--- src/rtl/vnw_bias_pkg.sv ---
// Shared types and helpers for the VNW n-well bias ramp controller.
package vnw_bias_pkg;

  typedef enum logic [2:0] {
    ST_IDLE,
    ST_STEP,
    ST_SETTLE,
    ST_CHECK,
    ST_DONE,
    ST_FAULT
  } vnw_ramp_state_e;

  localparam int VNW_CODE_W      = 6;
  localparam int VNW_STEP        = 2;
  localparam int VNW_SETTLE_CYC  = 64;
  localparam int VNW_TIMEOUT_CYC = 1024;

  // Helper operands are 16 bits wide, so CODE_W must not exceed 16.
  localparam int VNW_FN_W        = 16;

  // Move cur toward tgt by at most step. The 17-bit difference means the
  // comparison can never wrap, and the result never passes tgt.
  function automatic logic [VNW_FN_W-1:0] vnw_step_toward(
    input logic [VNW_FN_W-1:0] cur,
    input logic [VNW_FN_W-1:0] tgt,
    input logic [VNW_FN_W-1:0] step
  );
    logic [VNW_FN_W:0]   diff;
    logic [VNW_FN_W-1:0] res;
    if (tgt >= cur) begin
      diff = {1'b0, tgt} - {1'b0, cur};
      res  = (diff <= {1'b0, step}) ? tgt : cur + step;
    end else begin
      diff = {1'b0, cur} - {1'b0, tgt};
      res  = (diff <= {1'b0, step}) ? tgt : cur - step;
    end
    return res;
  endfunction

endpackage

--- src/rtl/vnw_bias_ok_sync.sv ---
// Two-flop synchronizer for the asynchronous analog bias_ok monitor.
module vnw_bias_ok_sync (
  input  logic clk,
  input  logic rst_n,
  input  logic d,
  output logic q
);

  logic meta;

  // Two-stage capture of the async monitor; both stages clear on reset.
  always_ff @(posedge clk) begin
    if (!rst_n) begin
      meta <= 1'b0;
      q    <= 1'b0;
    end else begin
      meta <= d;
      q    <= meta;
    end
  end

endmodule

--- src/rtl/vnw_bias_ramp_ctrl.sv ---
// VNW n-well body-bias ramp controller.
// Accepts a target DAC code, ramps bias_code in bounded steps with a settle
// interval after each update, then waits for the synchronized bias_ok.
// Optional build macro VNW_RAMP_STATUS_EN adds the step_cnt and last_ok_lat
// status outputs.
//
// state     | meaning
// ----------+------------------------------------------------------
// ST_IDLE   | ready for a new target
// ST_STEP   | one-cycle code update toward target
// ST_SETTLE | hold code for SETTLE_CYC cycles
// ST_CHECK  | wait for bok_s, bounded by TIMEOUT_CYC
// ST_DONE   | one-cycle done pulse
// ST_FAULT  | bias_ok timeout, sticky until fault_clr
module vnw_bias_ramp_ctrl
  import vnw_bias_pkg::*;
#(
  parameter int                CODE_W      = VNW_CODE_W,
  parameter int                STEP        = VNW_STEP,
  parameter int                SETTLE_CYC  = VNW_SETTLE_CYC,
  parameter int                TIMEOUT_CYC = VNW_TIMEOUT_CYC,
  parameter logic [CODE_W-1:0] RESET_CODE  = '0
) (
  input  logic              clk,
  input  logic              rst_n,
  input  logic              req_valid,
  output logic              req_ready,
  input  logic [CODE_W-1:0] req_code,
  output logic [CODE_W-1:0] bias_code,
  output logic              bias_en,
  input  logic              bias_ok,
  output logic              busy,
  output logic              done,
  output logic              fault,
`ifdef VNW_RAMP_STATUS_EN
  output logic [7:0]        step_cnt,
  output logic [15:0]       last_ok_lat,
`endif
  input  logic              fault_clr
);

  localparam int CNT_MAX = (SETTLE_CYC > TIMEOUT_CYC) ? SETTLE_CYC : TIMEOUT_CYC;
  localparam int CNT_W   = $clog2(CNT_MAX + 1);
  localparam logic [CNT_W-1:0] SETTLE_LAST  = CNT_W'(SETTLE_CYC - 1);
  localparam logic [CNT_W-1:0] TIMEOUT_LAST = CNT_W'(TIMEOUT_CYC - 1);

  vnw_ramp_state_e   state_q, state_d;
  logic [CNT_W-1:0]  cnt_q, cnt_d;
  logic [CODE_W-1:0] target_q, target_d;
  logic [CODE_W-1:0] code_q, code_d;
  logic [CODE_W-1:0] code_step;
  logic              bias_en_q;
  logic              bok_s;

  vnw_bias_ok_sync u_bok_sync (
    .clk   (clk),
    .rst_n (rst_n),
    .d     (bias_ok),
    .q     (bok_s)
  );

  assign code_step = CODE_W'(vnw_step_toward(VNW_FN_W'(code_q), VNW_FN_W'(target_q),
                                             VNW_FN_W'(STEP)));

  // State, counter, target and code registers; bias_en tracks the next code.
  always_ff @(posedge clk) begin
    if (!rst_n) begin
      state_q   <= ST_IDLE;
      cnt_q     <= '0;
      target_q  <= RESET_CODE;
      code_q    <= RESET_CODE;
      bias_en_q <= (RESET_CODE != '0);
    end else begin
      state_q   <= state_d;
      cnt_q     <= cnt_d;
      target_q  <= target_d;
      code_q    <= code_d;
      bias_en_q <= (code_d != '0);
    end
  end

  // Next-state, counter and code update for the ramp sequence.
  always_comb begin
    state_d  = state_q;
    cnt_d    = cnt_q;
    target_d = target_q;
    code_d   = code_q;
    case (state_q)
      ST_IDLE: begin
        if (req_valid) begin
          target_d = req_code;
          cnt_d    = '0;
          state_d  = (req_code == code_q) ? ST_CHECK : ST_STEP;
        end
      end
      ST_STEP: begin
        code_d  = code_step;
        cnt_d   = '0;
        state_d = ST_SETTLE;
      end
      ST_SETTLE: begin
        if (cnt_q == SETTLE_LAST) begin
          cnt_d   = '0;
          state_d = (code_q != target_q) ? ST_STEP : ST_CHECK;
        end else begin
          cnt_d = cnt_q + CNT_W'(1);
        end
      end
      ST_CHECK: begin
        if (bok_s) begin
          cnt_d   = '0;
          state_d = ST_DONE;
        end else if (cnt_q == TIMEOUT_LAST) begin
          cnt_d   = '0;
          state_d = ST_FAULT;
        end else begin
          cnt_d = cnt_q + CNT_W'(1);
        end
      end
      ST_DONE:  state_d = ST_IDLE;
      ST_FAULT: if (fault_clr) state_d = ST_IDLE;
      default:  state_d = ST_IDLE;
    endcase
  end

  assign bias_code = code_q;
  assign bias_en   = bias_en_q;
  assign req_ready = (state_q == ST_IDLE);
  assign busy      = (state_q == ST_STEP) || (state_q == ST_SETTLE) ||
                     (state_q == ST_CHECK) || (state_q == ST_DONE);
  assign done      = (state_q == ST_DONE);
  assign fault     = (state_q == ST_FAULT);

`ifdef VNW_RAMP_STATUS_EN
  logic [7:0]  step_cnt_q;
  logic [15:0] chk_lat_q;
  logic [15:0] last_ok_lat_q;

  // Ramp step count and CHECK-to-bias_ok latency, both saturating.
  always_ff @(posedge clk) begin
    if (!rst_n) begin
      step_cnt_q    <= '0;
      chk_lat_q     <= '0;
      last_ok_lat_q <= '0;
    end else begin
      if (state_q == ST_IDLE && req_valid)
        step_cnt_q <= '0;
      else if (state_q == ST_STEP && step_cnt_q != 8'hFF)
        step_cnt_q <= step_cnt_q + 8'd1;

      if (state_d == ST_CHECK && state_q != ST_CHECK)
        chk_lat_q <= '0;
      else if (state_q == ST_CHECK && !bok_s && chk_lat_q != 16'hFFFF)
        chk_lat_q <= chk_lat_q + 16'd1;

      if (state_q == ST_CHECK && bok_s)
        last_ok_lat_q <= chk_lat_q;
    end
  end

  assign step_cnt    = step_cnt_q;
  assign last_ok_lat = last_ok_lat_q;
`else
  // Status counters are not built in this configuration.
`endif

endmodule

--- config.mk ---
export PLATFORM = ihp-sg13g2
export DESIGN_NAME = vnw_bias_ramp_ctrl
export DESIGN_NICKNAME = d
export VERILOG_FILES = /design/src/rtl/vnw_bias_pkg.sv /design/src/rtl/vnw_bias_ok_sync.sv /design/src/rtl/vnw_bias_ramp_ctrl.sv
export SDC_FILE = /design/constraint.sdc
export NUM_CORES = 1
export LEC_CHECK = 0
export BUFFER_PORTS_ARGS = -buffer_cell sg13g2_buf_1
export CAP_MARGIN = 5
export CORE_ASPECT_RATIO = 1.5
export CORE_UTILIZATION = 60
export CTS_CLUSTER_DIAMETER = 30
export DETAILED_ROUTE_END_ITERATION = 8
export HOLD_SLACK_MARGIN = 0.05
export PLACE_DENSITY = 0.82
export RECOVER_POWER = 50
export SLEW_MARGIN = 30
export SYNTH_ARGS = -nofsm -noshare
export SYNTH_HDL_FRONTEND = slang
export SYNTH_HIERARCHICAL = 1
export SYNTH_SLANG_ARGS = --single-unit
--- constraint.sdc ---
create_clock -name clk -period 1.8 [get_ports clk]
set_input_delay 0 -clock clk [delete_from_list [all_inputs] [get_ports clk]]
set_output_delay 0 -clock clk [all_outputs]
set_load 0.05 [all_outputs]
# [Yosys cells after proc, flatten, opt, wreduce, memory -nomap -nowiden]
# Index checks and enable logic that the tools add are counted.
[word_totals] mem_count=0 ff_bits=29 in_bits=11 output_inout_bits=11 elab_cells=54 mem_bits_ro=0 latchBits=0 mem_bits_rw=0
[op_classes] add_sub_neg=5 n_div=0 eq_ne=13 mux=17 reduce_logical=9 bitwise_logic=0 mul=0 n_shift=0 n_lt_le_gt_ge=3
[op_table] cell="$mux 11" n=4
[op_table] cell="$pmux 11 s4" n=1
[op_table] cell="$le 17x2->1 const B" n=2
[op_table] cell="$mux 6" n=4
[op_table] cell="$mux 3" n=5
[op_table] cell="$pmux 3 s5" n=1
[op_table] cell="$sub 6x6->7" n=2
[op_table] cell="$add 11x1->11 const B" n=1
[op_table] cell="$eq 11x10->1 const B" n=1
[op_table] cell="$eq 11x6->1 const B" n=1
[op_table] cell="$add 6x2->6 const B" n=1
[op_table] cell="$eq 3x2->1 const B" n=2
[op_table] cell="$eq 3x3->1 const B" n=2
[op_table] cell="$eq 6x6->1" n=1
[op_table] cell="$ge 6x6->1" n=1
[op_table] cell="$ne 6x6->1" n=1
[op_table] cell="$reduce_bool 6->1" n=1
[op_table] cell="$sub 6x2->6 const B" n=1
[op_table] cell="$mux 2" n=2
[op_table] cell="$ne 2x2->1 const B" n=2
[op_table] cell="$reduce_and 2->1" n=2
[op_table] cell="$reduce_and 4->1" n=1
[op_table] cell="$reduce_bool 4->1" n=1
[op_table] cell="$eq 3x1->1 const B" n=1
[op_table] cell="other kinds (4)" n=6

# [Depth between registers and ports, before layout]
# Gate-level depths: netlist of the first run.
[depth] depth_word=6 depth_mapped=10

# [By module]
# Netlist of the first run, hierarchy kept.
[by_module_without_submodules] module="vnw_bias_ramp_ctrl" seq_area_each_um2=1322.7 n_inst=1 area_each_um2=3773.7 cells_each=273
[by_module_without_submodules] module="vnw_bias_ok_sync" seq_area_each_um2=98.0 n_inst=1 area_each_um2=123.4 cells_each=5

# [Worst setup path after synthesis of the first run]
# No wires, ideal clock.
[synth_timing] kind="register to register" startpoint="register state_q[1]" endpoint="register cnt_q[0]" setup_ps=122 arrival_time_ps=1764 t_required_ps=1678 synth_period_minus_slack_ps=1886 stages_incl_launch_ff=9 setup_slack_ps=-86 path_cell_list="dfrbpq_1 > buf_1 > nor3_1 > nor2b_1 > nor2_1 > nand2_1 > o21ai_1 > buf_1 > nor2_1"
[synth_between] elab_chain_cells=3 word_cells_on_any_way=8
[synth_lines] element="from (decl)" line_no="vnw_bias_ramp_ctrl.sv:47" source="vnw_ramp_state_e state_q, state_d;"
[synth_lines] element="from (signal assigned)" line_no="vnw_bias_ramp_ctrl.sv:74" source="state_q <= state_d;"
[synth_lines] element="$logic_not 3->1 *"
[synth_lines] element="net req_ready" line_no="vnw_bias_ramp_ctrl.sv:27" source="output logic req_ready,"
[synth_lines] element="$reduce_bool 4->1 (no source line) or $ne 2x2->1 (tied branches)"
[synth_lines] element="$reduce_and 2->1 (no source line)"
[synth_lines] element="to (signal assigned)" line_no="vnw_bias_ramp_ctrl.sv:75" source="cnt_q <= cnt_d;"
[synth_lines] element="to (decl)" line_no="vnw_bias_ramp_ctrl.sv:48" source="logic [CNT_W-1:0] cnt_q, cnt_d;"
# The timed path passes the listed nets; every way through them passes the cells marked *.
# A chain may end at the register's enable or synchronous reset.

# [Worst setup path after layout of the first run]
[layout_timing] startpoint="register target_q[0]" endpoint="register bias_en_q, in the netlist bias_en"
[layout_between] elab_chain_cells=6 word_cells_on_any_way=10
[layout_lines] element="from (decl)" line_no="vnw_bias_ramp_ctrl.sv:49" source="logic [CODE_W-1:0] target_q, target_d;"
[layout_lines] element="from (signal assigned)" line_no="vnw_bias_ramp_ctrl.sv:76" source="target_q <= target_d;"
[layout_lines] element="$sub 6x6->7 (on tied branches)" line_no="vnw_bias_pkg.sv:34, vnw_bias_pkg.sv:31"
[layout_lines] element="$le 17x2->1 (on tied branches)" line_no="vnw_bias_pkg.sv:35, vnw_bias_pkg.sv:32"
[layout_lines] element="$mux 6 (on tied branches)" line_no="vnw_bias_pkg.sv:35, vnw_bias_pkg.sv:32"
[layout_lines] element="$mux 6 *" line_no="vnw_bias_pkg.sv:30" source="if (tgt >= cur) begin"
[layout_lines] element="$mux 6 *" line_no="vnw_bias_ramp_ctrl.sv:88" source="case (state_q)"
[layout_lines] element="$reduce_bool 6->1 *" line_no="vnw_bias_ramp_ctrl.sv:78" source="bias_en_q <= (code_d != '0);"
[layout_lines] element="to (signal assigned)" line_no="vnw_bias_ramp_ctrl.sv:72" source="bias_en_q <= (RESET_CODE != '0);"
[layout_lines] element="to (signal assigned)" line_no="vnw_bias_ramp_ctrl.sv:78"
[layout_lines] element="to (decl)" line_no="vnw_bias_ramp_ctrl.sv:52" source="logic bias_en_q;"
# Every way passes the cells marked *; elsewhere a longest branch is shown, timed or not.

==> results by group, run 1 <==
Cells and area
  – Fin area: 4780 µm²
  – Final net count: a little under 400
  – Share of cells above drive strength 1: approximately 9.0%
  – Util after Layout: 77.4%
  – Fillers: 270
  – Number of diodes: 0
  – Area grow syn2layout: 22.6%

Timing
  – Clock Skew: ~0.0027 ns
  – Slew HR: around 86%
  – Min Tclk post-route: 1.74 ns
  – Final setup margin: ~0.058 ns
  – Max Slew Vio Count: 0
  – Final count of hold timing violations: 0
  – Final setup vio count: 0
  – Worst-margin pin slew: 0.340 ns
  – Worst Hold Slack: roughly 0.08 ns
  – F_max: roughly 570 MHz
  – Fin crit share: 96.8%
  – Max-fanout violation count: 0

Worst setup path
  – Max FO, Critical Path: 7
  – Worst r2r src: target_q[0]$_SDFFE_PN0P_
  – WP data required: 1.89 ns
  – RR Endpoint: bias_en$_SDFF_PN0_
  – Startpoint Class: flop
  – Crit. End Element: flop
  – Setup CP Type: reg -> reg
  – WP data arrival: 1.84 ns
  – Register-to-Register Path Depth: 11
  – R2R setup slack: roughly 0.058 ns

Clocking
  – Clock buffer count from CTS: 9
  – CTS tree: done
  – Worst skew pair latency: between 0.2 and 0.25 ns
  – Clock root buffer: buf_4
  – Max clock buf depth: 2
  – H-tree depth: 3
  – Worst-path clk slew: approximately 0.040 ns
  – # clock sinks: 29

Floorplan
  – Die ar.: 13,500 µm²
  – Num ports: 22
  – Core Area: 6170 µm²
  – Die X-Extent: ~100 µm
  – Starting Density: between 60% and 70%
  – Cell Rows: 25
  – # Taps: 0
  – Die Ht: approximately 130 µm

Yosys
  – Post-synth top area share: 36.5%
  – Most common cell in the netlist: nor2_1
  – Top cells by area, synth: dfrbpq_1, nor2_1, a21oi_1
  – Post-synthesis sequential area ratio: a little over a third
  – Avg Cell Area, Syn: between 10 and 15 µm²
  – Gate Count Post-Synth: around 280
  – Synthesis warning total: 4
  – Synth unique cells: 33
  – Yosys top cell by area: dfrbpq_1
  – Synthesis-stage register bit count: 29
  – Main flop type after synthesis: dfrbpq_1
  – Synth top cells by count: nor2_1, dfrbpq_1, nand2_1
  – Mapped cell area: slightly below 4000 µm²

Global route
  – Largest net degree at the start of global routing: 9
  – Initial antenna violation count: 0
  – First-pass GRT wire length: ~13,000 µm
  – All-Layer GR Usage: between 8 and 9%
  – Total grt overflow: 0
  – Vias in the first global route: between 2,000 and 2,500

Routing
  – Routed Antenna Nets: 0
  – Drt initial violations: ~230
  – DRC viols: 0
  – Total detailed-routing wirelength: roughly 8500 µm
  – Vias per std cell: around 6.4
  – Vias: between 2,000 and 2,500
  – Pre-Repair DR Iteration Count: 4
  – Avg WL per Cell: between 20 and 25 µm

Power
  – Logic gate share of total power: 53.7%
  – Max VDD drop: about 8 mV
  – Switching Share: between 40 and 50%
  – P per Cell Area: roughly 670 nW/µm²
  – Static Leak: 113 nW
  – Reg power frac: a little over a third
  – Design Power: roughly 3.2 mW
  – Clock network power share: 10.9%
  – Psw: ~1.3 mW
  – Internal power: between 1.5 and 2 mW

Run
  – # Max-Cap Violations: 0

Run status
  – Outcome: finished, final reports clean

Hold path
  – Worst Hold Launch: req_valid
  – Worst hold-check path type: in -> reg
  – Worst Hold Depth: 3
  – Min-Delay Endpoint: target_q[0]$_SDFFE_PN0P_

Placed design
  – DP Worst Slack: -0.0885 ns
  – PortBufs: 21
  – Routability cong.: 0.509
  – DP Area: 4270 µm²
  – DP HPWL: between 6000 and 7000 µm
## kinds of logic after synthesis
family                    synth area share (%)
DFF                                       36.5
and+or+nand+nor                           33.5
buffers and inverters                     5.21
muxes                                    0.931
AOI/OAI and AO/OA                         14.6
other                                    0.372
xor gates and xnor gates                  8.94
## worst max-delay path, cell delays in order (launching register included)
cell and delay [ns]:
dfrbpq_1 0.24, nor2b_2 0.08, buf_1 0.09, buf_1 0.07, mux2_1 0.13, a21oi_1 0.09
and3_2 0.19, nor3_2 0.09, a221oi_1 0.21, nand4_1 0.20, nor4_2 0.17, a21oi_1 0.08
## cell usage in the layout, fill, tap and decap left out, types with 10 or more instances in the layout
cell type	count
dlygate4sd3_1	10
buf_1	58
inv_1	16
nand3_1	16
nand2b_1	10
a21oi_1	19
nand2_1	23
tiehi	29
and2_1	12
nor2_1	31
xor2_1	12
o21ai_1	11
nor3_1	10
xnor2_1	12
nor4_1	10
dfrbpq_1	21
## metal layers
metal | global-route usage [%] | vias up | wire length, µm
Metal5 | 0 | - | 0
Metal4 | 0.557 | 0 | 999
Metal3 | 10.1 | 164 | 2800
Metal2 | 27.4 | 1079 | 4700
Metal1 | - | 1163 | -
## power groups by stage
stage | Sequential [mW] | Combinational (mW) | Clock (mW)
detailed placement | 1.14 | 1.52 | 0
CTS | 1.13 | 1.57 | 0.352
finish | 1.14 | 1.72 | 0.348
global route | 1.15 | 1.88 | 0.378
floorplan | 1.16 | 1.17 | 0
global placement | 1.13 | 1.51 | 0
## layout make-up
| type | instances | area [µm²] | area share, % |
|---|---|---|---|
| Clock buffer | 9 | 131 | 2.73 |
| Clock inverter | 3 | 16.3 | 0.342 |
| Inverter | 13 | 70.8 | 1.48 |
| Multi-Input combinational cell | 223 | 2310 | 48.4 |
| Sequential cell | 29 | 1440 | 30.0 |
| Tie cell | 29 | 210 | 4.41 |
| Timing Repair Buffer | 70 | 602 | 12.6 |
## how the worst max path moves through the flow
stage	from	endpoint	slack, ns
after detailed placement	target_q[4]$_SDFFE_PN0P_	bias_en$_SDFF_PN0_	-0.09
after global placement	target_q[4]$_SDFFE_PN0P_	bias_en$_SDFF_PN0_	-0.07
after CTS	target_q[4]$_SDFFE_PN0P_	bias_en$_SDFF_PN0_	0.003
after floorplan	bias_code[0]$_SDFF_PN0_	bias_en$_SDFF_PN0_	0.03
final	target_q[0]$_SDFFE_PN0P_	bias_en$_SDFF_PN0_	0.06
after global routing	target_q[0]$_SDFFE_PN0P_	bias_en$_SDFF_PN0_	-0.05
## repair_timing
item,in CTS,in global routing
hold endpoints to repair,11,0
endpoints found under the setup margin,1,4
hold buffers,10,0
resized for setup,2,13
setup buffers,0,19
pin swaps,0,12
## registers in the layout, summed over array words and instances (netlist names)
name	flops
cnt_q	11
bias_code	6
u_bok_sync/q	1
bias_en	1
state_q	3
u_bok_sync/meta	1
target_q	6
## stage by stage
| step | setup TNS (ns) | std cells |
|---|---|---|
| 2_1_floorplan | 0 | 305 |
| 3_3_place_gp | -0.0672 | 335 |
| 3_5_place_dp | -0.0885 | 335 |
| 4_1_cts | 0 | 357 |
| 5_1_grt | -0.0470 | 376 |
| 6_report | 0 | 376 |
Power figures use the tool's default switching activity.
==> inputs of run 2 (changes only) <==
Settings changed: RECOVER_POWER 50 to unset, SETUP_SLACK_MARGIN set to 0.5.
==> run 2 against run 1 <==
Cell count up 8.8%. Largest cell class unchanged. Clock power up 5%. Maximum frequency grew 2.7%. Global-route usage is 0.23 points higher. Highest routed layer is now Metal5. Via count up 3.7%. Combinational power grew 11%. Critical path depth is 1 higher.
==> results by group, run 2 (same netlist as run 1, synthesis figures left out) <==
Clocking
  – Worst-path clk slew: about 0.040 ns
  – Clock buffer count from CTS: 9
  – CTS tree: done
  – Max clock buf depth: 2
  – H-tree depth: 3
  – Worst skew pair latency: 0.22 ns
  – # clock sinks: 29
  – Clock root buffer: buf_4

Floorplan
  – # Taps: 0
  – Die Ht: 134 µm
  – Die ar.: between 10,000 and 15,000 µm²
  – Starting Density: a little over three fifths
  – Die X-Extent: slightly above 100 µm
  – Core Area: about 6200 µm²
  – Num ports: 22
  – Cell Rows: 25

Worst setup path
  – Crit. End Element: flop
  – Worst setup path start: bias_code[1]$_SDFF_PN0_
  – WP data required: 1.89 ns
  – Setup CP Type: reg -> reg
  – Startpoint Class: flop
  – WP depth: 12
  – Max FO, Critical Path: 8
  – R2R setup slack: ~0.10 ns
  – Slowest CP cell: dfrbpq_2
  – RR Endpoint: bias_code[1]$_SDFF_PN0_
  – Worst path max stage delay: 0.22 ns
  – Cells along the critical path: buf_2 > inv_1 > nor4_2 > nor4_2 > buf_1 > a21oi_2 > a21oi_2 > nor3_1 > buf_1 > nor2_1 > a22oi_1 > a21oi_1
  – Register-to-Register Path Depth: 12
  – Worst r2r src: bias_code[1]$_SDFF_PN0_
  – CP delay by family, top: simple AND/OR/NAND/NOR gates
  – Worst setup path endpoint: bias_code[1]$_SDFF_PN0_
  – Worst Path Buf+Inv: 4
  – WP data arrival: approximately 1.8 ns

Placed design
  – DP Area: roughly 4300 µm²
  – PortBufs: 21
  – Routability cong.: ~0.5
  – DP HPWL: around 6200 µm

Cells and area
  – Top reg by flops: cnt_q
  – Fillers: roughly 240
  – Fin area: between 5000 and 6000 µm²
  – Max reg flops: 11
  – Leading cell type in the layout, fill and taps excluded: buf_1
  – Most frequent cells in the layout: buf_1, nor2_1, tiehi
  – Number of diodes: 0
  – Util after Layout: 83.8%
  – Area grow syn2layout: 32.6%
  – Final net count: 416
  – Share of cells above drive strength 1: roughly 17%

Run status
  – Outcome: finished, final reports clean

Timing
  – F_max: between 500 and 600 MHz
  – Final setup vio count: 0
  – RSZ-0062 raised after global routing: true
  – Max Slew Vio Count: 0
  – Setup Total Neg Slack: 0 ns
  – Final count of hold timing violations: 0
  – Clock Skew: between 0.003 and 0.004 ns
  – Fin crit share: 94.3%
  – Worst Hold Slack: 0.0679 ns
  – Min Tclk post-route: approximately 1.7 ns
  – Slew HR: between 90% and 100%
  – Worst-margin pin slew: roughly 0.24 ns
  – Max-fanout violation count: 0

Global route
  – Largest net degree at the start of global routing: 9
  – Vias in the first global route: 2,211
  – Total grt overflow: 0
  – All-Layer GR Usage: between 9 and 10%
  – Initial antenna violation count: 0
  – First-pass GRT wire length: 13,400 µm

Hold path
  – Worst hold-check path type: in -> reg

Run
  – # Max-Cap Violations: 0

Routing
  – Drt initial violations: 225
  – Vias: approximately 2,500
  – DRC viols: 0
  – Avg WL per Cell: 22.0 µm
  – Total detailed-routing wirelength: ~9000 µm
  – Vias per std cell: ~6.1
  – Pre-Repair DR Iteration Count: 4
  – Routed Antenna Nets: 0

Power
  – Max VDD drop: 5.73 mV
  – Static Leak: roughly 96 nW
  – Design Power: roughly 3.4 mW
  – P per Cell Area: approximately 660 nW/µm²
-- run 2: area by class of cell --
cell class              count  area [µm²]  area share (%)
clock buffers              12         152            2.95
clock inverters             3        16.3           0.316
inverters                  13        70.8            1.37
multi-input cells         223        2430            47.0
flip-flops and latches     29        1450            28.1
tie cells                  29         210            4.07
repair buffers            100         838            16.2
-- run 2: where the power goes --
| group | total, mW | switching, mW | internal (mW) |
|---|---|---|---|
| sequential | 1.14 | 0.0971 | 1.04 |
| combinational | 1.91 | 1.12 | 0.786 |
| clock | 0.365 | 0.159 | 0.206 |
-- run 2: what timing repair did --
| item | in CTS | in global routing |
|---|---|---|
| gates resized for setup | 13 | 24 |
| setup buffers | 26 | 23 |
| hold buffers | 10 | 0 |
| endpoints found under the setup margin | 11 | 16 |
| pin swaps | 15 | 20 |
| gates cloned | 0 | 0 |
| endpoints found under the hold margin | 11 | 0 |
-- run 2: how the worst min path moves through the flow --
stage	from	to	slack (ns)	cells after the start
5_1_grt	req_valid	target_q[2]$_SDFFE_PN0P_	0.06	3
3_5_place_dp	bias_ok	u_bok_sync/meta$_SDFF_PN0_	0.16	2
6_report	req_valid	target_q[2]$_SDFFE_PN0P_	0.07	3
3_3_place_gp	bias_ok	u_bok_sync/meta$_SDFF_PN0_	0.15	2
2_1_floorplan	rst_n	u_bok_sync/meta$_SDFF_PN0_	0.09	1
4_1_cts	req_valid	target_q[1]$_SDFFE_PN0P_	0.06	3
-- run 2: per-stage QoR --
step | cells | setup WS (ns)
after floorplan | 305 | 0.109
after global placement | 335 | 0.0980
after detailed placement | 335 | 0.0740
after CTS | 386 | 0.224
after global routing | 409 | -0.0287
final | 409 | 0.103
-- run 2: routing by layer --
metal | track usage [%] | wire (µm) | up-vias
Metal3 | 9.92 | 2850 | 171
Metal4 | 0.557 | 1150 | 6
Metal2 | 28.8 | 4970 | 1087
Metal5 | 0 | 24 | -
Metal1 | - | - | 1231
-- run 2: worst reg2reg max path, stage by stage (launching register included) --
cell and delay [ns]:
dfrbpq_2 0.22, buf_2 0.13, inv_1 0.09, nor4_2 0.16
nor4_2 0.08, buf_1 0.08, a21oi_2 0.08, a21oi_2 0.11
nor3_1 0.22, buf_1 0.15, nor2_1 0.05, a22oi_1 0.12
a21oi_1 0.08
==> inputs of run 3 (changes only) <==
Settings changed: CELL_PAD_IN_SITES_DETAIL_PLACEMENT set to 0, CELL_PAD_IN_SITES_GLOBAL_PLACEMENT set to 2, CORE_UTILIZATION 60 to 38, PLACE_DENSITY 0.82 to unset, PLACE_DENSITY_LB_ADDON set to 0.1.
==> run 3 against run 2 <==
Critical path depth decreased by 1. Worst setup slack improved by 0.013 ns. Global-route usage decreased by 1.6 points.
==> results by group, run 3 (same netlist as run 1, synthesis figures left out) <==
Global route
  – Largest net degree at the start of global routing: 9
  – First-pass GRT wire length: approximately 15,000 µm
  – Vias in the first global route: 2,370
  – All-Layer GR Usage: approximately 7.5%
  – Global Route Metal4 Usage: less than 1%
  – Most utilized layer in the global route result: Metal2
  – Total grt overflow: 0
  – Metal3 Use GR: 7.95%
  – Grt Metal2 use: between 20% and 30%
  – Initial antenna violation count: 0

Floorplan
  – Die X-Extent: between 100 and 150 µm
  – Starting Density: about 39%
  – Die Ht: between 150 and 200 µm
  – Num ports: 22
  – Cell Rows: 32
  – Core Area: between 9000 and 10,000 µm²
  – Die ar.: ~19,000 µm²
  – # Taps: 0

Run
  – # Max-Cap Violations: 0

Clocking
  – Worst skew pair latency: around 0.23 ns
  – H-tree depth: 3
  – Worst-path clk slew: ~0.04 ns
  – # clock sinks: 29
  – Clock buffer count from CTS: 9
  – CTS tree: done
  – Max clock buf depth: 2
  – Clock root buffer: buf_4

Worst setup path
  – Worst Path Buf+Inv: 2
  – WP data required: 1.90 ns
  – Setup CP Type: reg -> reg
  – WP data arrival: between 1.5 and 2 ns
  – Slowest CP cell: dfrbpq_2
  – Worst path max stage delay: roughly 0.23 ns
  – Startpoint Class: flop
  – CP delay by family, top: simple AND/OR/NAND/NOR gates
  – Worst setup path start: bias_code[4]$_SDFF_PN0_
  – Max FO, Critical Path: 4
  – Cells along the critical path: xnor2_1 > mux2_1 > or3_1 > nand2_2 > a221oi_1 > buf_2 > buf_2 > o21ai_1 > nand4_1 > nor4_2 > a21oi_1
  – Worst r2r src: bias_code[4]$_SDFF_PN0_
  – Crit. End Element: flop
  – Cell mode on critical path: buf_2

Placed design
  – Routability cong.: about 0.47
  – Inst Count DP: around 350
  – DP Worst Slack: between 0.01 and 0.015 ns
  – DP HPWL: approximately 6800 µm
  – PortBufs: 21
  – DP Area: ~4400 µm²

Cells and area
  – Max reg flops: 11
  – Most frequent cells in the layout: buf_1, tiehi, nor2_1
  – Fin area: approximately 5500 µm²
  – Top reg by flops: cnt_q
  – Leading cell type in the layout, fill and taps excluded: buf_1
  – Share of cells above drive strength 1: about a fifth
  – Non-Filler Instances: 433
  – Area grow syn2layout: 40.5%
  – Number of diodes: 0
  – Final net count: ~440

Timing
  – Final setup margin: between 0.1 and 0.15 ns
  – Min Tclk post-route: about 1.7 ns
  – Clock Skew: between 0.006 and 0.007 ns
  – F_max: around 600 MHz
  – Slew HR: between 90% and 100%
  – Worst-margin pin slew: around 0.24 ns
  – Max Slew Vio Count: 0
  – Fin crit share: between 90% and 100%
  – RSZ-0062 raised after global routing: true
  – Setup Total Neg Slack: 0 ns
  – Final count of hold timing violations: 0
  – Final setup vio count: 0
  – Max-fanout violation count: 0

Hold path
  – Worst Hold Launch: req_valid
  – Worst hold-check path type: in -> reg

Routing
  – Vias: 2,458
  – Routed Antenna Nets: 0
  – DR WL Metal3: around 2900 µm
  – Wire length on Metal2: 5990 µm
  – DRC viols: 0
  – Routed wl Metal4: between 700 and 800 µm
  – Drt initial violations: between 200 and 250
  – Avg WL per Cell: around 22 µm
  – Vias per std cell: 5.68
  – Pre-Repair DR Iteration Count: 4
  – Total detailed-routing wirelength: 9630 µm

Power
  – Max VDD drop: about 5.7 mV
  – P per Cell Area: between 600 and 700 nW/µm²
  – Static Leak: between 300 and 400 nW
  – Design Power: 3.64 mW

Run status
  – Outcome: finished, final reports clean
run 3: changes by cell type in the layout (fill, tap and decap cells not counted), sizes merged:
cell  previous run  this run
buf            102       126
run 3: power breakdown:
part	total, mW	internal [mW]	switching, mW
Sequential	1.13	1.04	0.0928
Clock	0.386	0.212	0.173
Combinational	2.13	0.945	1.18
Total	3.64	2.19	1.45
run 3: metal layers:
metal	vias to the layer above	share of wire, %
Metal3	99	30
Metal1	1281	-
Metal4	0	7.6
Metal2	1078	62
Metal5	-	0
run 3: worst min-delay path, stage by stage:
cell and delay, ns:
buf_1 0.13, nand3_1 0.08, a21oi_1 0.05
run 3: cell type report:
type / count / area, µm²
Clock buffer: 13 / 160
Clock inverter: 3 / 16.3
Fill cell: 614 / 4450
Inverter: 13 / 72.6
Multi-Input combinational cell: 223 / 2440
Sequential cell: 29 / 1440
Tie cell: 29 / 210
Timing Repair Buffer: 123 / 1140
run 3: repair_timing:
action                                  4_1_cts  5_1_grt
pin swaps                                    27       19
setup buffers                                44       17
resized for setup                            31       29
hold buffers                                 10        0
endpoints found under the hold margin        10        0
endpoints found under the setup margin       20       21
run 3: path summary, 6_finish.rpt:
check / to / slack, ns / cells past startpoint
worst min register to register: u_bok_sync/q$_SDFF_PN0_ / 0.25 / 1
worst max-delay path: bias_en$_SDFF_PN0_ / 0.12 / 11
worst min-delay path: target_q[2]$_SDFFE_PN0P_ / 0.07 / 3
worst max register to register: bias_en$_SDFF_PN0_ / 0.12 / 11
run 3: through the flow:
stage	util (%)	hold WS [ns]
after floorplan	-	0.0865
after global placement	44.4	0.152
after detailed placement	44.4	0.155
after CTS	52.5	0.0645
after global routing	55.2	0.0743
final	55.2	0.0725
